<file path="src/rtl/tsp_key_feeder_if.sv">
// Key-stream interface between tsp_key_feeder and the TSP matcher core.
// The feeder drives the key stream; the core returns the match count.
interface tsp_key_feeder_if #(
    parameter int unsigned CNT_W = 15
);
    logic             start;
    logic [7:0]       key;
    logic             last_byte;
    logic             begin_gap;
    logic             end_gap;
    logic             mask;
    logic [8:0]       key_length;
    logic [1:0]       byte_mode;
    logic [CNT_W-1:0] match_count;
    logic             match_count_valid;

    modport master (
        output start, key, last_byte, begin_gap, end_gap, mask, key_length, byte_mode,
        input  match_count, match_count_valid
    );

    modport slave (
        input  start, key, last_byte, begin_gap, end_gap, mask, key_length, byte_mode,
        output match_count, match_count_valid
    );
endinterface

</file>
<file path="src/rtl/tsp_key_feeder.sv">
// tsp_key_feeder: buffers one search pattern and streams it one byte per
// cycle to the TSP matcher, then waits for the match count.
// Optional macro TSP_KEY_FEEDER_TIMEOUT_EN adds a WAIT_RESULT watchdog.
module tsp_key_feeder #(
    parameter int unsigned MAX_KEY_LEN    = 256,
    parameter int unsigned PTR_W          = 9,
    parameter int unsigned CNT_W          = 15,
    parameter int unsigned TIMEOUT_CYCLES = 65536
) (
    input  logic              clk,
    input  logic              reset,
    input  logic              pat_clear,
    input  logic              pat_we,
    input  logic [7:0]        pat_wdata,
    input  logic [2:0]        pat_wflags,
    input  logic              go,
    input  logic [1:0]        mode_in,
    output logic              busy,
    output logic              done,
    output logic              err,
    output logic              timeout,
    output logic              overflow,
    output logic [PTR_W-1:0]  pat_len,
    output logic [CNT_W-1:0]  result_count,
    tsp_key_feeder_if.master  key_if
);
    localparam int unsigned AW = (MAX_KEY_LEN > 1) ? $clog2(MAX_KEY_LEN) : 1;

    // Reject unusable parameter sets at elaboration
    if (MAX_KEY_LEN < 2 || MAX_KEY_LEN > 511 || PTR_W < 2 ||
        (64'(1) << PTR_W) <= 64'(MAX_KEY_LEN) || TIMEOUT_CYCLES < 1) begin : g_bad_params
        $error("tsp_key_feeder: illegal parameter combination");
    end

    typedef enum logic [1:0] {
        S_IDLE   = 2'd0,
        S_STREAM = 2'd1,
        S_WAIT   = 2'd2
    } state_t;

    typedef struct packed {
        logic       mask;
        logic       end_gap;
        logic       begin_gap;
        logic [7:0] data;
    } entry_t;

    state_t           state_q, state_d;
    logic [PTR_W-1:0] ptr_q, ptr_d;
    logic [PTR_W-1:0] idx_q, idx_d;
    logic [PTR_W-1:0] run_len_q, run_len_d;
    logic [1:0]       mode_q, mode_d;
    logic [CNT_W-1:0] result_q, result_d;
    logic             ovf_q, ovf_d;
    logic             busy_q, busy_d;
    logic             done_q, done_d;
    logic             err_q, err_d;
    logic             start_q, start_d;
    logic [7:0]       key_q, key_d;
    logic             last_q, last_d;
    logic             bgap_q, bgap_d;
    logic             egap_q, egap_d;
    logic             mask_q, mask_d;

    logic             wr_en_c;
    logic             div_ok_c;
    logic             len_ok_c;
    logic [PTR_W-1:0] rd_idx_c;
    entry_t           rd_entry_c;

    entry_t           mem_q [MAX_KEY_LEN];

`ifdef TSP_KEY_FEEDER_TIMEOUT_EN
    localparam int unsigned TMO_W = $clog2(TIMEOUT_CYCLES + 1);
    logic [TMO_W-1:0] tmo_cnt_q, tmo_cnt_d;
    logic             timeout_q, timeout_d;
`endif

    // Pattern storage; contents persist across runs and resets
    always_ff @(posedge clk) begin
        if (wr_en_c) begin
            mem_q[AW'(ptr_q)] <= entry_t'({pat_wflags, pat_wdata});
        end
    end

    // Byte fetched for the next stream cycle: index 0 at go, else idx+1
    assign rd_idx_c   = (state_q == S_IDLE) ? '0 : idx_q + PTR_W'(1);
    assign rd_entry_c = mem_q[AW'(rd_idx_c)];

    // Pattern length must be a whole number of symbols for the requested mode
    always_comb begin
        unique case (mode_in)
            2'd0:    div_ok_c = 1'b1;
            2'd1:    div_ok_c = ~ptr_q[0];
            2'd2:    div_ok_c = ((ptr_q % PTR_W'(3)) == '0);
            default: div_ok_c = (ptr_q[1:0] == 2'b00);
        endcase
        len_ok_c = (ptr_q >= PTR_W'(2)) && div_ok_c;
    end

    // Next-state, buffer write control and next values of registered outputs
    always_comb begin
        state_d   = state_q;
        ptr_d     = ptr_q;
        idx_d     = idx_q;
        run_len_d = run_len_q;
        mode_d    = mode_q;
        result_d  = result_q;
        ovf_d     = ovf_q;
        wr_en_c   = 1'b0;
        done_d    = 1'b0;
        err_d     = 1'b0;
        start_d   = 1'b0;
        key_d     = '0;
        last_d    = 1'b0;
        bgap_d    = 1'b0;
        egap_d    = 1'b0;
        mask_d    = 1'b0;
`ifdef TSP_KEY_FEEDER_TIMEOUT_EN
        tmo_cnt_d = tmo_cnt_q;
        timeout_d = timeout_q;
`endif

        unique case (state_q)
            S_IDLE: begin
                if (pat_clear) begin
                    ptr_d = '0;
                    ovf_d = 1'b0;
                end else if (pat_we) begin
                    if (ptr_q < PTR_W'(MAX_KEY_LEN)) begin
                        wr_en_c = 1'b1;
                        ptr_d   = ptr_q + PTR_W'(1);
                    end else begin
                        ovf_d = 1'b1;
                    end
                end
                if (go) begin
                    if (len_ok_c) begin
                        state_d   = S_STREAM;
                        idx_d     = '0;
                        run_len_d = ptr_q;
                        mode_d    = mode_in;
                        start_d   = 1'b1;
                        key_d     = rd_entry_c.data;
                        bgap_d    = rd_entry_c.begin_gap;
                        egap_d    = rd_entry_c.end_gap;
                        mask_d    = rd_entry_c.mask;
`ifdef TSP_KEY_FEEDER_TIMEOUT_EN
                        timeout_d = 1'b0;
`endif
                    end else begin
                        err_d = 1'b1;
                    end
                end
            end

            S_STREAM: begin
                if (idx_q == run_len_q - PTR_W'(1)) begin
                    state_d = S_WAIT;
`ifdef TSP_KEY_FEEDER_TIMEOUT_EN
                    tmo_cnt_d = '0;
`endif
                end else begin
                    idx_d  = idx_q + PTR_W'(1);
                    key_d  = rd_entry_c.data;
                    bgap_d = rd_entry_c.begin_gap;
                    egap_d = rd_entry_c.end_gap;
                    mask_d = rd_entry_c.mask;
                    last_d = ((idx_q + PTR_W'(2)) == run_len_q);
                end
            end

            S_WAIT: begin
                if (key_if.match_count_valid) begin
                    result_d = key_if.match_count;
                    done_d   = 1'b1;
                    state_d  = S_IDLE;
`ifdef TSP_KEY_FEEDER_TIMEOUT_EN
                end else if (tmo_cnt_q == TMO_W'(TIMEOUT_CYCLES - 1)) begin
                    result_d  = '0;
                    timeout_d = 1'b1;
                    done_d    = 1'b1;
                    state_d   = S_IDLE;
                end else begin
                    tmo_cnt_d = tmo_cnt_q + TMO_W'(1);
`endif
                end
            end

            default: state_d = S_IDLE;
        endcase

        busy_d = (state_d != S_IDLE);
    end

    // State and registered outputs, synchronous active-high reset
    always_ff @(posedge clk) begin
        if (reset) begin
            state_q   <= S_IDLE;
            ptr_q     <= '0;
            idx_q     <= '0;
            run_len_q <= '0;
            mode_q    <= '0;
            result_q  <= '0;
            ovf_q     <= 1'b0;
            busy_q    <= 1'b0;
            done_q    <= 1'b0;
            err_q     <= 1'b0;
            start_q   <= 1'b0;
            key_q     <= '0;
            last_q    <= 1'b0;
            bgap_q    <= 1'b0;
            egap_q    <= 1'b0;
            mask_q    <= 1'b0;
`ifdef TSP_KEY_FEEDER_TIMEOUT_EN
            tmo_cnt_q <= '0;
            timeout_q <= 1'b0;
`endif
        end else begin
            state_q   <= state_d;
            ptr_q     <= ptr_d;
            idx_q     <= idx_d;
            run_len_q <= run_len_d;
            mode_q    <= mode_d;
            result_q  <= result_d;
            ovf_q     <= ovf_d;
            busy_q    <= busy_d;
            done_q    <= done_d;
            err_q     <= err_d;
            start_q   <= start_d;
            key_q     <= key_d;
            last_q    <= last_d;
            bgap_q    <= bgap_d;
            egap_q    <= egap_d;
            mask_q    <= mask_d;
`ifdef TSP_KEY_FEEDER_TIMEOUT_EN
            tmo_cnt_q <= tmo_cnt_d;
            timeout_q <= timeout_d;
`endif
        end
    end

`ifdef TSP_KEY_FEEDER_TIMEOUT_EN
    assign timeout = timeout_q;
`else
    assign timeout = 1'b0;
`endif

    assign busy                = busy_q;
    assign done                = done_q;
    assign err                 = err_q;
    assign overflow            = ovf_q;
    assign pat_len             = ptr_q;
    assign result_count        = result_q;
    assign key_if.start        = start_q;
    assign key_if.key          = key_q;
    assign key_if.last_byte    = last_q;
    assign key_if.begin_gap    = bgap_q;
    assign key_if.end_gap      = egap_q;
    assign key_if.mask         = mask_q;
    assign key_if.key_length   = 9'(run_len_q);
    assign key_if.byte_mode    = mode_q;
endmodule

</file>
<file path="src/flat_wrapper.sv">
// flat-port wrapper written by rule: the top's interface ports become plain ports
module tsp_key_feeder_flat 
#(
    parameter int unsigned MAX_KEY_LEN    = 256,
    parameter int unsigned PTR_W          = 9,
    parameter int unsigned CNT_W          = 15,
    parameter int unsigned TIMEOUT_CYCLES = 65536
)
  (clk, reset, pat_clear, pat_we, pat_wdata, pat_wflags, go, mode_in, busy, done, err, timeout, overflow, pat_len, result_count, key_if_start, key_if_key, key_if_last_byte, key_if_begin_gap, key_if_end_gap, key_if_mask, key_if_key_length, key_if_byte_mode, key_if_match_count, key_if_match_count_valid);
  tsp_key_feeder_if #(.CNT_W(CNT_W)) key_if_i ();
  input  logic clk;
  input  logic reset;
  input  logic pat_clear;
  input  logic pat_we;
  input  logic [7:0] pat_wdata;
  input  logic [2:0] pat_wflags;
  input  logic go;
  input  logic [1:0] mode_in;
  output logic busy;
  output logic done;
  output logic err;
  output logic timeout;
  output logic overflow;
  output logic [PTR_W-1:0] pat_len;
  output logic [CNT_W-1:0] result_count;
  output wire logic [$bits(key_if_i.start)-1:0] key_if_start;
  output wire logic [$bits(key_if_i.key)-1:0] key_if_key;
  output wire logic [$bits(key_if_i.last_byte)-1:0] key_if_last_byte;
  output wire logic [$bits(key_if_i.begin_gap)-1:0] key_if_begin_gap;
  output wire logic [$bits(key_if_i.end_gap)-1:0] key_if_end_gap;
  output wire logic [$bits(key_if_i.mask)-1:0] key_if_mask;
  output wire logic [$bits(key_if_i.key_length)-1:0] key_if_key_length;
  output wire logic [$bits(key_if_i.byte_mode)-1:0] key_if_byte_mode;
  input wire logic [$bits(key_if_i.match_count)-1:0] key_if_match_count;
  input wire logic [$bits(key_if_i.match_count_valid)-1:0] key_if_match_count_valid;
  assign key_if_start = key_if_i.start;
  assign key_if_key = key_if_i.key;
  assign key_if_last_byte = key_if_i.last_byte;
  assign key_if_begin_gap = key_if_i.begin_gap;
  assign key_if_end_gap = key_if_i.end_gap;
  assign key_if_mask = key_if_i.mask;
  assign key_if_key_length = key_if_i.key_length;
  assign key_if_byte_mode = key_if_i.byte_mode;
  assign key_if_i.match_count = key_if_match_count;
  assign key_if_i.match_count_valid = key_if_match_count_valid;
  tsp_key_feeder #(.MAX_KEY_LEN(MAX_KEY_LEN), .PTR_W(PTR_W), .CNT_W(CNT_W), .TIMEOUT_CYCLES(TIMEOUT_CYCLES)) u_core (.clk(clk), .reset(reset), .pat_clear(pat_clear), .pat_we(pat_we), .pat_wdata(pat_wdata), .pat_wflags(pat_wflags), .go(go), .mode_in(mode_in), .busy(busy), .done(done), .err(err), .timeout(timeout), .overflow(overflow), .pat_len(pat_len), .result_count(result_count), .key_if(key_if_i));
endmodule
</file>
<file path="config.mk">
export PLATFORM = asap7
export DESIGN_NAME = tsp_key_feeder_flat
export DESIGN_NICKNAME = d
export VERILOG_FILES = /design/src/rtl/tsp_key_feeder_if.sv /design/src/rtl/tsp_key_feeder.sv /design/src/flat_wrapper.sv
export SDC_FILE = /design/constraint.sdc
export NUM_CORES = 2
export LEC_CHECK = 0
export BUFFER_PORTS_ARGS = -buffer_cell BUFx4_ASAP7_75t_R
export CORE_MARGIN = 1
export CORE_UTILIZATION = 59
export CORNER = WC
export CTS_BUF_LIST = BUFx2_ASAP7_75t_R
export DETAILED_ROUTE_END_ITERATION = 6
export HOLD_SLACK_MARGIN = 10.0
export PLACE_DENSITY = 0.86
export SYNTH_ARGS = -nofsm -noshare
export SYNTH_HDL_FRONTEND = slang
export SYNTH_SLANG_ARGS = --single-unit
</file>
<file path="constraint.sdc">
# times in ps, capacitances in fF
create_clock -name clk -period 580 [get_ports clk]
set_clock_uncertainty 15 [all_clocks]
set_input_delay 58 -clock clk [delete_from_list [all_inputs] [get_ports clk]]
set_output_delay 58 -clock clk [all_outputs]
set_load 5 [all_outputs]
</file>
==> run_results.csv <==
group,metric,value,unit
outcome,status,"finished with violations",
outcome,violations,"slew limit, setup timing",
hold_path,hold_end,"u_core.mem_q[90][2]$_DFFE_PP_",
drt,vias,154000,
timing,setup-tns-final,-268631,ps
placed_design,place.port_buffers,85,
clock_tree,cts_sinks,2879,
synthesis,synth_cell_types,53,
clock_tree,cts_tree,"built",
hold_path,min_path_type,"in -> reg",
setup_path,required,839,ps
job,drv_cap,0,
global_routing,grt_pass1_wl,82500,microns
setup_path,worstReg2RegEnd,"u_core.key_if.key[4]$_SDFF_PP0_",
drt,first_pass_iters,6,
drt,dr_wl_m4,13700,microns
die,fp.dieW,58.8,microns
setup_path,cp_num_buf_inv,3,
setup_path,worstPathCellList,"BUFx6f, NOR2x2, BUFx2, AO221x2, BUFx5, NAND2x1, OA33x2, OA211x2, AO21x1, AOI211x1, OA21x2",
die,std_cell_rows,210,
clock_tree,cts.clk_slew.worst_paths,47,ps
setup_path,cp.depth,11,
placed_design,place.detailed.hpwl,39800,microns
power_and_ir_drop,power_frac_seq,60.3,%
clock_tree,cts_made_buffers,480,
drt,routed.top_layer,"M7",
global_routing,grt_start_max_net_pins,73,
finish,multi_input_area,956,sq um
synthesis,syn_avg_cell_area,0.132,sq um
global_routing,grtUsageTotal,19.5,%
power_and_ir_drop,power.share.switching,25.3,%
power_and_ir_drop,irDropWorstVdd,1.78,mV
finish,drive_gt1_share,28.1,%
timing,finalWorstSetupSlack,-207,ps
timing,post-route-period-util,136,%
power_and_ir_drop,leakagePower,32900,nW
timing,max_freq,1270,MHz
drt,viasPerCell,9.31,
global_routing,grt-ovfl-total,0,
finish,mostFrequentLayoutCell,"AO21x1",
drt,drcViolationCount,0,
finish,final_cell_mix,"AO21x1, DFFHQNx1, NOR2x1, BUFx2, AND3x1",
timing,setup_viol,2880,
power_and_ir_drop,pwr-share-comb,4.6,%
hold_path,hp-start,"pat_wdata[2]",
setup_path,r2r_slack,-207,ps
synthesis,synth_cells,14400,
synthesis,synth_seq_area_share,44.1,%
synthesis,ys_ff_latch,2879,
drt,drt_iter0_markers,4992,
setup_path,critPathMaxStageDelay,142,ps
setup_path,end_kind,"register",
hold_path,worstHoldPathCells,10,
synthesis,synth_area,1910,sq um
setup_path,cp_top_family,"compound AO/OA/AOI/OAI gates",
drt,post_drt_wl_per_cell,3.67,microns
finish,fill_cells,13900,
die,io_pins,87,
finish,nNetsFinal,15600,
timing,finalHoldViolations,0,
setup_path,crit_type,"reg -> reg",
clock_tree,cts-htree-levels,5,
setup_path,r2r_cells,11,
setup_path,cp-start-kind,"register",
clock_tree,cts-root-buf,"BUFx2",
clock_tree,clockBufferDepth,4,
die,start_util,59.2,%
power_and_ir_drop,p_int,5.71,mW
global_routing,grt_pass1_vias,129000,
setup_path,cp.arrival,1046,ps
power_and_ir_drop,netSwitchingPower,1.95,mW
setup_path,worst_path_max_delay_cell,"DFFHQNx3",
finish,register_area,840,sq um
drt,wl_m2,15600,microns
drt,route.m3.wl,27100,microns
setup_path,crit_fanout,23,
timing,maxSlewHeadroom,-7.71,%
power_and_ir_drop,power.density,3630,nW/um^2
drt,ant_nets,0,
drt,wirelength,60500,microns
synthesis,yosysWarnings,1,
synthesis,synth_nets,14500,
setup_path,reg2reg_from,"u_core.idx_q[1]$_SDFFE_PP0P_",
synthesis,synth_ff_type,"DFFHQNx1",
die,die-height,58.8,microns
timing,grt_setup_unrepaired,"yes",
timing,worst_pin_slew,345,ps
placed_design,gp_congestion,0.684,
placed_design,pre_cts_slack,-164,ps
timing,min_period,787,ps
die,die-area,3460,sq um
power_and_ir_drop,power,7.69,mW
power_and_ir_drop,clkPwrFrac,35.2,%
clock_tree,insertion_delay,316,ps
timing,drv_slew,32,
finish,fin_util,65.8,%
die,fp.coreArea,3220,sq um
finish,diodes,0,
finish,syn_to_final_growth,11.2,%
synthesis,ys_async_sr_fraction,0,%
## synth_stat cells, types with 45 or more instances
cell type	n	area share, %
AO21x1	3667	17
DFFHQNx1	2879	44
NOR2x1	2842	13
BUFx2	1452	5.6
AND3x1	980	4.5
OA211x2	344	2.1
AO221x1	288	2.2
OA22x2	285	2.2
AND2x2	230	1.1
OA21x2	201	1.1
OR3x1	185	0.85
OAI22x1	157	1.2
OR4x1	117	0.63
BUFx3	96	0.44
NAND2x1	93	0.43
INVx1	77	0.18
OAI21x1	65	0.40
AND4x1	59	0.32
OR2x2	50	0.23
AOI211x1	46	0.42
AO32x1	45	0.28
## kinds of logic after synthesis
logic type / count (synthesis) / share of synthesized area [%]
flip-flops: 2879 / 44.1
buffers and inverters: 1659 / 6.39
AND/OR/NAND/NOR: 4590 / 21.3
XOR/XNOR: 32 / 0.271
AO/OA/AOI/OAI: 5258 / 28.0
adder cells (fa/ha/maj): 1 / 0.00689
other: 1 / 0.00230
## repair_timing
action                     in CTS  in global routing
setup endpoints to repair    2883               2868
setup buffers                  19                 36
hold endpoints to repair     2879                119
pin swaps                      10                 36
gates cloned                   17                 36
hold buffers                  323                  6
## sequential cells by signal, summed over array words and instances, names as in the netlist
| name | cells |
|---|---|
| u_core.busy | 1 |
| u_core.done | 1 |
| u_core.err | 1 |
| u_core.idx_q | 9 |
| u_core.key_if.begin_gap | 1 |
| u_core.key_if.byte_mode | 2 |
| u_core.key_if.end_gap | 1 |
| u_core.key_if.key | 8 |
| u_core.key_if.key_length | 9 |
| u_core.key_if.last_byte | 1 |
| u_core.key_if.mask | 1 |
| u_core.key_if.start | 1 |
| u_core.mem_q | 2816 |
| u_core.overflow | 1 |
| u_core.pat_len | 9 |
| u_core.result_count | 15 |
| u_core.state_q | 2 |
## cell type report
class                      count  share of cell area, %
clock buffer                 683                   2.35
clock inverter               124                  0.410
inverter                      85                  0.193
multi-input combinational   9882                   45.1
sequential                  2879                   39.6
tap                          632                  0.870
tie                            1                0.00206
timing repair buffer        2208                   11.4
## per-stage QoR
step           instances  instance area, sq um  hold slack (ps)
2_1_floorplan      14400                  1910             46.3
3_3_place_gp       15300                  2000             80.9
3_5_place_dp       15300                  2000             81.3
4_1_cts            16400                  2090             10.0
5_1_grt            16500                  2120             10.4
6_report           16500                  2120             38.4
## tightest hold or removal path: cells and delay by family
family          cells  cell delay [ps]
compound gates      1               41
buf+inv             9              250
## worst max path at each step
| stage | start | end | slack (ps) |
|---|---|---|---|
| 5_1_grt | u_core.idx_q[0]$_SDFFE_PP0P_ | u_core.key_if.key[3]$_SDFF_PP0_ | -197 |
| 3_5_place_dp | u_core.idx_q[0]$_SDFFE_PP0P_ | u_core.key_if.key[1]$_SDFF_PP0_ | -164 |
| 3_3_place_gp | u_core.idx_q[0]$_SDFFE_PP0P_ | u_core.key_if.key[4]$_SDFF_PP0_ | -165 |
| 4_1_cts | u_core.idx_q[1]$_SDFFE_PP0P_ | u_core.key_if.key[4]$_SDFF_PP0_ | -181 |
| 2_1_floorplan | u_core.idx_q[1]$_SDFFE_PP0P_ | u_core.key_if.key[1]$_SDFF_PP0_ | -54 |
| 6_report | u_core.idx_q[1]$_SDFFE_PP0P_ | u_core.key_if.key[4]$_SDFF_PP0_ | -207 |
## routing by layer
layer / vias to the layer above / track usage [%]
M2: 79500 / 41.0
M4: 2842 / 10.6
M7: - / 0.474
M3: 18100 / 37.2
M1: 52800 / -
M5: 280 / 6.86
M6: 43 / 0.534
## power by group through the flow
stage / combinational, mW / clock (mW) / sequential [mW]
floorplan: 0.222 / 0 / 4.83
global placement: 0.291 / 0 / 4.83
detailed placement: 0.292 / 0 / 4.83
CTS: 0.332 / 2.63 / 4.64
global route: 0.356 / 2.81 / 4.63
finish: 0.353 / 2.70 / 4.64
(Power assumes the default switching activity.)
